**src/rtl/address_gen3.sv**
```systemverilog
`default_nettype none
// ============================================================================
// Module   : address_gen3
// Purpose  : Six-level nested address generator. Emits
//            per*iter*per2*iter2*per3*iter3 addresses starting at start_i;
//            after each consumed element exactly one step term is added,
//            chosen by the innermost counter that has not reached its last
//            value. store_o flags elements whose level-1 index is inside
//            the duty window.
// Ports    : clk_i, rst_i (async, active high)
//            run_i          start / restart pulse, samples all config inputs
//            ignore_first_i consume the first element internally
//            ready_i        consumer ready (valid_o && ready_i consumes)
//            start_i, delay_i, per_i, duty_i, iter_i, incr_i, shift_i,
//            per2_i, iter2_i, incr2_i, shift2_i,
//            per3_i, iter3_i, incr3_i, shift3_i   configuration
//            valid_o, addr_o, store_o, done_o     element stream / status
// Revision : 1.0 - initial release
// ============================================================================
module address_gen3 #(
    parameter int ADDR_W   = 10,
    parameter int DATA_W   = 32,
    parameter int DELAY_W  = 7,
    parameter int PERIOD_W = 10
) (
    input  logic                clk_i,
    input  logic                rst_i,
    input  logic                run_i,
    input  logic                ignore_first_i,
    input  logic                ready_i,
    input  logic [ADDR_W-1:0]   start_i,
    input  logic [DELAY_W-1:0]  delay_i,
    input  logic [PERIOD_W-1:0] per_i,
    input  logic [PERIOD_W-1:0] duty_i,
    input  logic [ADDR_W-1:0]   iter_i,
    input  logic [ADDR_W-1:0]   incr_i,
    input  logic [ADDR_W-1:0]   shift_i,
    input  logic [PERIOD_W-1:0] per2_i,
    input  logic [ADDR_W-1:0]   iter2_i,
    input  logic [ADDR_W-1:0]   incr2_i,
    input  logic [ADDR_W-1:0]   shift2_i,
    input  logic [PERIOD_W-1:0] per3_i,
    input  logic [ADDR_W-1:0]   iter3_i,
    input  logic [ADDR_W-1:0]   incr3_i,
    input  logic [ADDR_W-1:0]   shift3_i,
    output logic                valid_o,
    output logic [ADDR_W-1:0]   addr_o,
    output logic                store_o,
    output logic                done_o
);

    // DATA_W has no datapath role; it is only sanity-checked at elaboration.
    if (DATA_W < 1) begin : g_chk_data_w
        $error("address_gen3: DATA_W must be positive");
    end

    typedef enum logic [1:0] {
        IDLE  = 2'd0,
        DELAY = 2'd1,
        GEN   = 2'd2
    } state_t;

    state_t              state_q;
    logic                valid_q, store_q, done_q, empty_q;
    logic [ADDR_W-1:0]   addr_q;
    logic [DELAY_W-1:0]  dly_q;

    // Latched configuration
    logic [PERIOD_W-1:0] per_q, duty_q, per2_q, per3_q;
    logic [ADDR_W-1:0]   iter_q, incr_q, shift_q;
    logic [ADDR_W-1:0]   iter2_q, incr2_q, shift2_q;
    logic [ADDR_W-1:0]   iter3_q, incr3_q, shift3_q;

    // Counters, innermost (f) to outermost (a)
    logic [PERIOD_W-1:0] cnt_f_q, cnt_d_q, cnt_b_q;
    logic [ADDR_W-1:0]   cnt_e_q, cnt_c_q, cnt_a_q;

    // The advance logic runs on live inputs during run_i so that an
    // ignored first element can be skipped in the same cycle as the start,
    // and on the registered state otherwise.
    logic [PERIOD_W-1:0] per_s, duty_s, per2_s, per3_s;
    logic [ADDR_W-1:0]   iter_s, incr_s, shift_s, iter2_s, incr2_s, shift2_s;
    logic [ADDR_W-1:0]   iter3_s, incr3_s, shift3_s, addr_s;
    logic [PERIOD_W-1:0] cnt_f_s, cnt_d_s, cnt_b_s;
    logic [ADDR_W-1:0]   cnt_e_s, cnt_c_s, cnt_a_s;

    assign per_s    = run_i ? per_i    : per_q;
    assign duty_s   = run_i ? duty_i   : duty_q;
    assign per2_s   = run_i ? per2_i   : per2_q;
    assign per3_s   = run_i ? per3_i   : per3_q;
    assign iter_s   = run_i ? iter_i   : iter_q;
    assign incr_s   = run_i ? incr_i   : incr_q;
    assign shift_s  = run_i ? shift_i  : shift_q;
    assign iter2_s  = run_i ? iter2_i  : iter2_q;
    assign incr2_s  = run_i ? incr2_i  : incr2_q;
    assign shift2_s = run_i ? shift2_i : shift2_q;
    assign iter3_s  = run_i ? iter3_i  : iter3_q;
    assign incr3_s  = run_i ? incr3_i  : incr3_q;
    assign shift3_s = run_i ? shift3_i : shift3_q;
    assign addr_s   = run_i ? start_i  : addr_q;
    assign cnt_f_s  = run_i ? '0 : cnt_f_q;
    assign cnt_e_s  = run_i ? '0 : cnt_e_q;
    assign cnt_d_s  = run_i ? '0 : cnt_d_q;
    assign cnt_c_s  = run_i ? '0 : cnt_c_q;
    assign cnt_b_s  = run_i ? '0 : cnt_b_q;
    assign cnt_a_s  = run_i ? '0 : cnt_a_q;

    // A configured count of zero behaves as a count of one.
    function automatic logic is_last_p(input logic [PERIOD_W-1:0] cnt,
                                       input logic [PERIOD_W-1:0] n);
        logic [PERIOD_W-1:0] n_eff;
        n_eff = (n == '0) ? PERIOD_W'(1) : n;
        return cnt == (n_eff - PERIOD_W'(1));
    endfunction

    function automatic logic is_last_a(input logic [ADDR_W-1:0] cnt,
                                       input logic [ADDR_W-1:0] n);
        logic [ADDR_W-1:0] n_eff;
        n_eff = (n == '0) ? ADDR_W'(1) : n;
        return cnt == (n_eff - ADDR_W'(1));
    endfunction

    logic [PERIOD_W-1:0] cnt_f_d, cnt_d_d, cnt_b_d;
    logic [ADDR_W-1:0]   cnt_e_d, cnt_c_d, cnt_a_d, addr_d;
    logic                store_d, last_w;

    always_comb begin
        cnt_f_d = cnt_f_s;
        cnt_e_d = cnt_e_s;
        cnt_d_d = cnt_d_s;
        cnt_c_d = cnt_c_s;
        cnt_b_d = cnt_b_s;
        cnt_a_d = cnt_a_s;
        addr_d  = addr_s;
        last_w  = 1'b0;
        if (!is_last_p(cnt_f_s, per_s)) begin
            cnt_f_d = cnt_f_s + PERIOD_W'(1);
            addr_d  = addr_s + incr_s;
        end else if (!is_last_a(cnt_e_s, iter_s)) begin
            cnt_f_d = '0;
            cnt_e_d = cnt_e_s + ADDR_W'(1);
            addr_d  = addr_s + shift_s;
        end else if (!is_last_p(cnt_d_s, per2_s)) begin
            cnt_f_d = '0;
            cnt_e_d = '0;
            cnt_d_d = cnt_d_s + PERIOD_W'(1);
            addr_d  = addr_s + incr2_s;
        end else if (!is_last_a(cnt_c_s, iter2_s)) begin
            cnt_f_d = '0;
            cnt_e_d = '0;
            cnt_d_d = '0;
            cnt_c_d = cnt_c_s + ADDR_W'(1);
            addr_d  = addr_s + shift2_s;
        end else if (!is_last_p(cnt_b_s, per3_s)) begin
            cnt_f_d = '0;
            cnt_e_d = '0;
            cnt_d_d = '0;
            cnt_c_d = '0;
            cnt_b_d = cnt_b_s + PERIOD_W'(1);
            addr_d  = addr_s + incr3_s;
        end else if (!is_last_a(cnt_a_s, iter3_s)) begin
            cnt_f_d = '0;
            cnt_e_d = '0;
            cnt_d_d = '0;
            cnt_c_d = '0;
            cnt_b_d = '0;
            cnt_a_d = cnt_a_s + ADDR_W'(1);
            addr_d  = addr_s + shift3_s;
        end else begin
            last_w = 1'b1;
        end
    end

    // duty >= per naturally yields 1 for every f < per.
    assign store_d = (duty_s == '0) || (cnt_f_d < duty_s);

    always_ff @(posedge clk_i or posedge rst_i) begin
        if (rst_i) begin
            state_q  <= IDLE;
            valid_q  <= 1'b0;
            store_q  <= 1'b0;
            done_q   <= 1'b1;
            empty_q  <= 1'b0;
            addr_q   <= '0;
            dly_q    <= '0;
            per_q    <= '0;  duty_q   <= '0;  per2_q   <= '0;  per3_q   <= '0;
            iter_q   <= '0;  incr_q   <= '0;  shift_q  <= '0;
            iter2_q  <= '0;  incr2_q  <= '0;  shift2_q <= '0;
            iter3_q  <= '0;  incr3_q  <= '0;  shift3_q <= '0;
            cnt_f_q  <= '0;  cnt_e_q  <= '0;  cnt_d_q  <= '0;
            cnt_c_q  <= '0;  cnt_b_q  <= '0;  cnt_a_q  <= '0;
        end else if (run_i) begin
            // run_i wins over any handshake in the same cycle.
            per_q    <= per_i;   duty_q   <= duty_i;
            per2_q   <= per2_i;  per3_q   <= per3_i;
            iter_q   <= iter_i;  incr_q   <= incr_i;  shift_q  <= shift_i;
            iter2_q  <= iter2_i; incr2_q  <= incr2_i; shift2_q <= shift2_i;
            iter3_q  <= iter3_i; incr3_q  <= incr3_i; shift3_q <= shift3_i;
            dly_q    <= delay_i;
            done_q   <= 1'b0;
            if (ignore_first_i && !last_w) begin
                cnt_f_q <= cnt_f_d;  cnt_e_q <= cnt_e_d;  cnt_d_q <= cnt_d_d;
                cnt_c_q <= cnt_c_d;  cnt_b_q <= cnt_b_d;  cnt_a_q <= cnt_a_d;
                addr_q  <= addr_d;
                store_q <= store_d;
                empty_q <= 1'b0;
            end else begin
                cnt_f_q <= '0;  cnt_e_q <= '0;  cnt_d_q <= '0;
                cnt_c_q <= '0;  cnt_b_q <= '0;  cnt_a_q <= '0;
                addr_q  <= start_i;
                store_q <= 1'b1;   // f = 0 is always inside the duty window
                // A single-element sequence with ignore_first has nothing to show.
                empty_q <= ignore_first_i;
            end
            if (delay_i == '0) begin
                state_q <= GEN;
                valid_q <= !(ignore_first_i && last_w);
            end else begin
                state_q <= DELAY;
                valid_q <= 1'b0;
            end
        end else begin
            case (state_q)
                DELAY: begin
                    dly_q <= dly_q - DELAY_W'(1);
                    if (dly_q == DELAY_W'(1)) begin
                        state_q <= GEN;
                        valid_q <= !empty_q;
                    end
                end
                GEN: begin
                    if (!valid_q) begin
                        state_q <= IDLE;
                        done_q  <= 1'b1;
                    end else if (ready_i) begin
                        if (last_w) begin
                            state_q <= IDLE;
                            valid_q <= 1'b0;
                            done_q  <= 1'b1;
                        end else begin
                            cnt_f_q <= cnt_f_d;  cnt_e_q <= cnt_e_d;
                            cnt_d_q <= cnt_d_d;  cnt_c_q <= cnt_c_d;
                            cnt_b_q <= cnt_b_d;  cnt_a_q <= cnt_a_d;
                            addr_q  <= addr_d;
                            store_q <= store_d;
                        end
                    end
                end
                IDLE: begin
                    valid_q <= 1'b0;
                end
                default: begin
                    state_q <= IDLE;
                    valid_q <= 1'b0;
                    done_q  <= 1'b1;
                end
            endcase
        end
    end

    assign valid_o = valid_q;
    assign addr_o  = addr_q;
    assign store_o = store_q;
    assign done_o  = done_q;

endmodule
`default_nettype wire

```
**config.mk**
```make
export PLATFORM = asap7
export DESIGN_NAME = address_gen3
export DESIGN_NICKNAME = d
export VERILOG_FILES = /design/src/rtl/address_gen3.sv
export SDC_FILE = /design/constraint.sdc
export NUM_CORES = 1
export LEC_CHECK = 0
export BUFFER_PORTS_ARGS = -buffer_cell BUFx2_ASAP7_75t_R
export CAP_MARGIN = 20
export CORE_MARGIN = 0.5
export CORE_UTILIZATION = 62
export CORNER = WC
export DETAILED_ROUTE_END_ITERATION = 8
export GPL_TIMING_DRIVEN = 0
export PLACE_DENSITY = 0.84
export SYNTH_ARGS = -nofsm -noshare
export SYNTH_HDL_FRONTEND = slang
export SYNTH_SLANG_ARGS = --single-unit
```
**constraint.sdc**
```tcl
# times in ps, capacitances in fF
create_clock -name clk_i -period 4320 [get_ports clk_i]
set_clock_uncertainty 10 [all_clocks]
set_input_delay 432 -clock clk_i [delete_from_list [all_inputs] [get_ports clk_i]]
set_output_delay 432 -clock clk_i [all_outputs]
set_load 5 [all_outputs]
```
==> impl_metrics.json, run 1 <==
{
  "finalCritPeriodShare_pct": 48.1,
  "num_antenna_cells": 0,
  "cts_buffer_depth": 3,
  "ys_seq_area_share_pct": 30.4,
  "worstSetupPathType": "in -> reg",
  "layout_commonest_cell": "BUFx2",
  "cts.sinks": 213,
  "grtUsagem2_pct": 39.9,
  "setup_viol": 0,
  "grt_pass1_vias": 19400,
  "io_buffer_count": 164,
  "drive_gt1_share_pct": 38.5,
  "power.density_nw_per_um2": 485,
  "cp_common_cell": "BUFx2",
  "cts_resized": 0,
  "ys_ff_latch": 213,
  "grt_pass1_wl_mm": 10.4,
  "core.rowCount": 76,
  "syn_inst": 2046,
  "critPathMaxStageDelay_ps": 80,
  "core_um2": 423,
  "layout_common_cells": "BUFx2 (341), DFFASRHQNx1 (213), TIEHIx1 (213)",
  "wl_mm": 7.01,
  "peakVddDrop_mv": 0.233,
  "wire_per_inst_um": 2.67,
  "start_kind": "input port",
  "fin_tns_setup_ps": 0,
  "drv_cap": 0,
  "min_period_ps": 2080,
  "syn2layout_area_growth_pct": 13.1,
  "clkTransAtPathRegs_ps": 22,
  "crit_required_ps": 4449,
  "grt_busiest_layer": "M2",
  "max_slew.worst_pin.slew_ps": 220,
  "ant_nets": 0,
  "design.die.area_um2": 471,
  "h-tree-depth": 1,
  "synth.cell_area_um2": 266,
  "crit_arrival_ps": 2209,
  "cts_root_buf": "BUFx4",
  "start_util_pct": 62.8,
  "cp_slowest_cell": "BUFx2",
  "fmax_ghz": 0.481,
  "finalPower_uw": 146,
  "clk_latency_ps": 153,
  "rsz0062_at_grt": "false",
  "worst_setup_path_end_kind": "register",
  "use_m4_pct": 4.00,
  "vias": 21700,
  "cts_buffers": 28,
  "cp_top_family": "buffers and inverters",
  "cts_tree": "built",
  "track_usage_pct": 17.4,
  "drt_iter0_markers": 684,
  "yosysUniqueCellTypes": 48,
  "cts_hold_buf": 0,
  "grt_start_max_net_pins": 40,
  "ys.warnings.count": 1,
  "post_synth.cell_area_avg_um2": 0.130,
  "ios": 165,
  "synth_async_sr_flop_share_pct": 100,
  "gp_congestion": 0.648,
  "relSlewSlack_pct": 31.2,
  "slew_viol_final": 0,
  "die-height_um": 21.7,
  "hold_violations": 0,
  "synthFlopType": "DFFASRHQNx1",
  "globalRoutem3Util_pct": 37.4,
  "leakagePower_uw": 3.00,
  "drc": 0,
  "nFillCells": 2204,
  "globalRouteOverflowTotal": 0,
  "dp_hpwl_mm": 5.47,
  "cts_setup_buffers": 0,
  "vias_per_cell": 8.26,
  "hold_class": "reg -> reg",
  "die_w_um": 21.7,
  "critical_path_buf_inv_count": 17,
  "path_max_fanout": 10,
  "first_pass_iters": 4,
  "nets": 2625,
  "status": "finished, final reports clean"
}
-- routing by layer --
layer	vias to the layer above	routed length, um	share of wire [%]
M7	-	0	0
M6	0	6	0.086
M5	6	222	3.2
M4	240	1060	15
M3	2028	3560	51
M2	11800	2160	31
M1	7600	-	-
-- through the flow --
step	setup slack, ps	std cells	cell area, um2	util [%]	hold WS [ps]
2_1_floorplan	2461	2258	275	-	67.8
3_3_place_gp	2139	2574	292	68.9	73.6
5_1_grt	2224	2628	301	71.1	77.3
4_1_cts	2276	2628	301	71.1	74.4
6_report	2240	2628	301	71.1	74.8
3_5_place_dp	2126	2580	293	69.3	74.3
-- Yosys cell counts (56+ instances only) --
master / count / area, um2
DFFASRHQNx1: 213 / 80.7
AO21x1: 200 / 17.5
BUFx2: 170 / 12.4
NOR2x1: 169 / 14.8
INVx1: 156 / 6.82
XNOR2x2: 137 / 22.0
NAND2x1: 111 / 9.71
OR3x1: 103 / 9.01
OA21x2: 102 / 10.4
AND2x2: 83 / 7.26
MAJx2: 64 / 8.40
AND3x1: 56 / 4.90
-- worst paths after layout --
check / cells past startpoint / slack [ps] / endpoint / startpoint
setup / recovery: 31 / 2240 / addr_o[9]$_DFFE_PP0P_ / run_i
hold / removal: 1 / 75 / empty_q$_DFFE_PP0P_ / empty_q$_DFFE_PP0P_
setup reg to reg: 16 / 3252 / addr_o[6]$_DFFE_PP0P_ / iter2_q[2]$_DFF_PP0_
min in group asynchronous: 2 / 300 / incr_q[7]$_DFF_PP0_ / rst_i
max in group asynchronous: 5 / 3777 / iter2_q[9]$_DFF_PP0_ / rst_i
hold reg to reg: 1 / 75 / empty_q$_DFFE_PP0P_ / empty_q$_DFFE_PP0P_
-- cell type report --
class / instances / area [um2] / share of cell area, %
multi-input combinational: 1476 / 163 / 54.1
sequential: 213 / 80.7 / 26.8
clock inverter: 2 / 0.146 / 0.0485
tie: 213 / 9.32 / 3.10
clock buffer: 46 / 7.17 / 2.38
timing repair buffer: 170 / 13.8 / 4.60
tap: 152 / 4.43 / 1.47
inverter: 159 / 7.06 / 2.35
buffer: 197 / 15.2 / 5.06
-- sequential cells by signal, summed over array words and instances (netlist names), 7 cells and up --
| name | cells |
|---|---|
| shift_q | 10 |
| incr3_q | 10 |
| addr_o | 10 |
| cnt_d_q | 10 |
| cnt_b_q | 10 |
| dly_q | 7 |
| per2_q | 10 |
| iter2_q | 10 |
| cnt_a_q | 10 |
| shift3_q | 10 |
| cnt_f_q | 10 |
| incr2_q | 10 |
| per3_q | 10 |
| iter_q | 10 |
| incr_q | 10 |
| iter3_q | 10 |
| duty_q | 10 |
| per_q | 10 |
| cnt_e_q | 10 |
| shift2_q | 10 |
| cnt_c_q | 10 |
-- power by group --
part	total, uW	leakage (uW)	switching, uW	internal (uW)
Sequential	41.2	0.478	2.58	38.2
Combinational	62.8	2.38	29.0	31.5
Clock	41.8	0.134	17.1	24.6
-- cells by family after synthesis --
group	share of synthesized area, %
compound gates	22.8
xor+xnor	10.4
fa+ha+maj	4.31
buf+inv	8.36
flops	30.4
other cells	0.0165
simple gates	23.7
Power figures use the tool's default switching activity.
==> inputs of run 2 (changes only) <==
--- a/config.mk
+++ b/config.mk
@@ -8,11 +8,11 @@
 export BUFFER_PORTS_ARGS = -buffer_cell BUFx2_ASAP7_75t_R
 export CAP_MARGIN = 20
 export CORE_MARGIN = 0.5
-export CORE_UTILIZATION = 62
+export CORE_UTILIZATION = 56
 export CORNER = WC
 export DETAILED_ROUTE_END_ITERATION = 8
 export GPL_TIMING_DRIVEN = 0
-export PLACE_DENSITY = 0.84
+export PLACE_DENSITY = 0.8
 export SYNTH_ARGS = -nofsm -noshare
 export SYNTH_HDL_FRONTEND = slang
 export SYNTH_SLANG_ARGS = --single-unit
==> constraint.sdc (replaced) <==
# times in ps, capacitances in fF
create_clock -name clk_i -period 1890 [get_ports clk_i]
set_clock_uncertainty 10 [all_clocks]
set_input_delay 189 -clock clk_i [delete_from_list [all_inputs] [get_ports clk_i]]
set_output_delay 189 -clock clk_i [all_outputs]
set_load 5 [all_outputs]
==> impl_metrics.json, run 2 (synthesized netlist as in run 1, its figures left out) <==
{
  "grt_pass1_wl_mm": 10.5,
  "grt_pass1_vias": 19000,
  "nets": 2612,
  "min_period_ps": 1860,
  "clkTransAtPathRegs_ps": 21,
  "start_kind": "input port",
  "wire_per_inst_um": 2.72,
  "globalRouteOverflowTotal": 0,
  "design.die.area_um2": 519,
  "power.density_nw_per_um2": 1060,
  "setup_viol": 0,
  "die_w_um": 22.8,
  "dp.cells": 2588,
  "instances_no_fill": 2611,
  "slew_viol_final": 0,
  "nFillCells": 2437,
  "seq_power_share_pct": 29.5,
  "ff_latch_area_um2": 80.7,
  "first_pass_iters": 4,
  "multi_input_comb_area_um2": 163,
  "crit_required_ps": 1986,
  "fmax_ghz": 0.538,
  "layout_commonest_cell": "BUFx2",
  "grt_start_max_net_pins": 39,
  "hold_class": "reg -> reg",
  "status": "finished, final reports clean",
  "setup_slack_ps": 29.6,
  "critical_path_buf_inv_count": 17,
  "p_sw_uw": 111,
  "hold_violations": 0,
  "p_int_uw": 203,
  "track_usage_pct": 16.2,
  "cts.sinks": 213,
  "r2r_cells": 16,
  "rsz0062_at_grt": "false",
  "ios": 165,
  "wl_mm": 7.11,
  "cts_buffer_depth": 3,
  "syn2layout_area_growth_pct": 12.5,
  "critical_path_depth": 31,
  "vias_per_cell": 8.28,
  "fin_area_um2": 299,
  "gp_congestion": 0.652,
  "dp_hpwl_mm": 5.52,
  "cp_slowest_cell": "BUFx2",
  "start_util_pct": 56.7,
  "relSlewSlack_pct": 31.9,
  "num_antenna_cells": 0,
  "finalPower_uw": 317,
  "dpl_worst_slack_ps": -59.8,
  "drt_iter0_markers": 588,
  "p_clk_share_pct": 26.1,
  "cts_root_buf": "BUFx8",
  "vias": 21600,
  "hold_slack_ps": 75.1,
  "cts_tree": "built",
  "max_slew.worst_pin.slew_ps": 218,
  "peakVddDrop_mv": 1.13,
  "cp_top_family": "buffers and inverters",
  "swShare_pct": 34.9,
  "h-tree-depth": 1,
  "cts_buffers": 15,
  "worstSetupPathType": "in -> reg",
  "combPwrFrac_pct": 44.3,
  "layout_common_cells": "BUFx2 (334), DFFASRHQNx1 (213), TIEHIx1 (213)",
  "drc": 0,
  "crit_arrival_ps": 1956,
  "finalCritPeriodShare_pct": 98.4,
  "io_buffer_count": 164,
  "leakagePower_uw": 2.98,
  "die-height_um": 22.8,
  "core.rowCount": 80,
  "dpl_cell_area_um2": 294,
  "ant_nets": 0,
  "critPathMaxStageDelay_ps": 84,
  "hold_depth": 1,
  "clk_latency_ps": 121,
  "worst_setup_path_end_kind": "register",
  "path_max_fanout": 10,
  "drive_gt1_share_pct": 37.9,
  "cp_common_cell": "BUFx2",
  "cts_setup_buffers": 0,
  "drv_cap": 0,
  "core_um2": 469
}
[run 2: cell types whose count changed in the layout (fill, tap and decap cells not counted), sizes merged]
cell,delta
BUF,-27
INV,+2
[run 2: area by class of cell]
cell class	count	area share, %
multi-input combinational	1476	54.5
sequential	213	27.0
buffer	197	5.09
timing repair buffer	170	4.64
tie	213	3.11
inverter	159	2.36
clock buffer	19	1.68
tap	160	1.56
clock inverter	4	0.107
[run 2: final timing paths]
| path | from | endpoint | slack [ps] |
|---|---|---|---|
| max reg2reg | iter2_q[2]$_DFF_PP0_ | addr_o[6]$_DFFE_PP0P_ | 823 |
| max in group asynchronous | rst_i | incr3_q[2]$_DFF_PP0_ | 1610 |
| min in group asynchronous | rst_i | duty_q[2]$_DFF_PP0_ | 86 |
| max | run_i | addr_o[9]$_DFFE_PP0P_ | 30 |
| min | empty_q$_DFFE_PP0P_ | empty_q$_DFFE_PP0P_ | 75 |
| min reg2reg | empty_q$_DFFE_PP0P_ | empty_q$_DFFE_PP0P_ | 75 |
[run 2: repair_timing]
item	4_1_cts	5_1_grt
hold endpoints to repair	0	0
gates resized for setup	0	1
hold buffers	0	0
endpoints found under the setup margin	0	1
[run 2: metal layers]
layer / global-route usage (%) / routed length, um
M2: 37.9 / 2270
M4: 3.28 / 1010
M5: 2.65 / 204
M7: 0 / 0
M6: 0 / 1
M3: 35.0 / 3620
[run 2: stage by stage]
| stage | utilization, % | TNS, ps |
|---|---|---|
| 3_5_place_dp | 62.6 | -149 |
| 6_report | 63.8 | 0 |
| 2_1_floorplan | - | 0 |
| 4_1_cts | 63.8 | 0 |
| 3_3_place_gp | 62.2 | -124 |
| 5_1_grt | 63.8 | 0 |
[run 2: power groups by stage]
stage / clock [uW] / sequential, uW / combinational (uW)
after floorplan: 0 / 95.1 / 117
after CTS: 83.3 / 93.7 / 139
final: 82.9 / 93.7 / 141
after global routing: 86.1 / 94.1 / 146
after detailed placement: 0 / 95.2 / 139
after global placement: 0 / 96.1 / 136
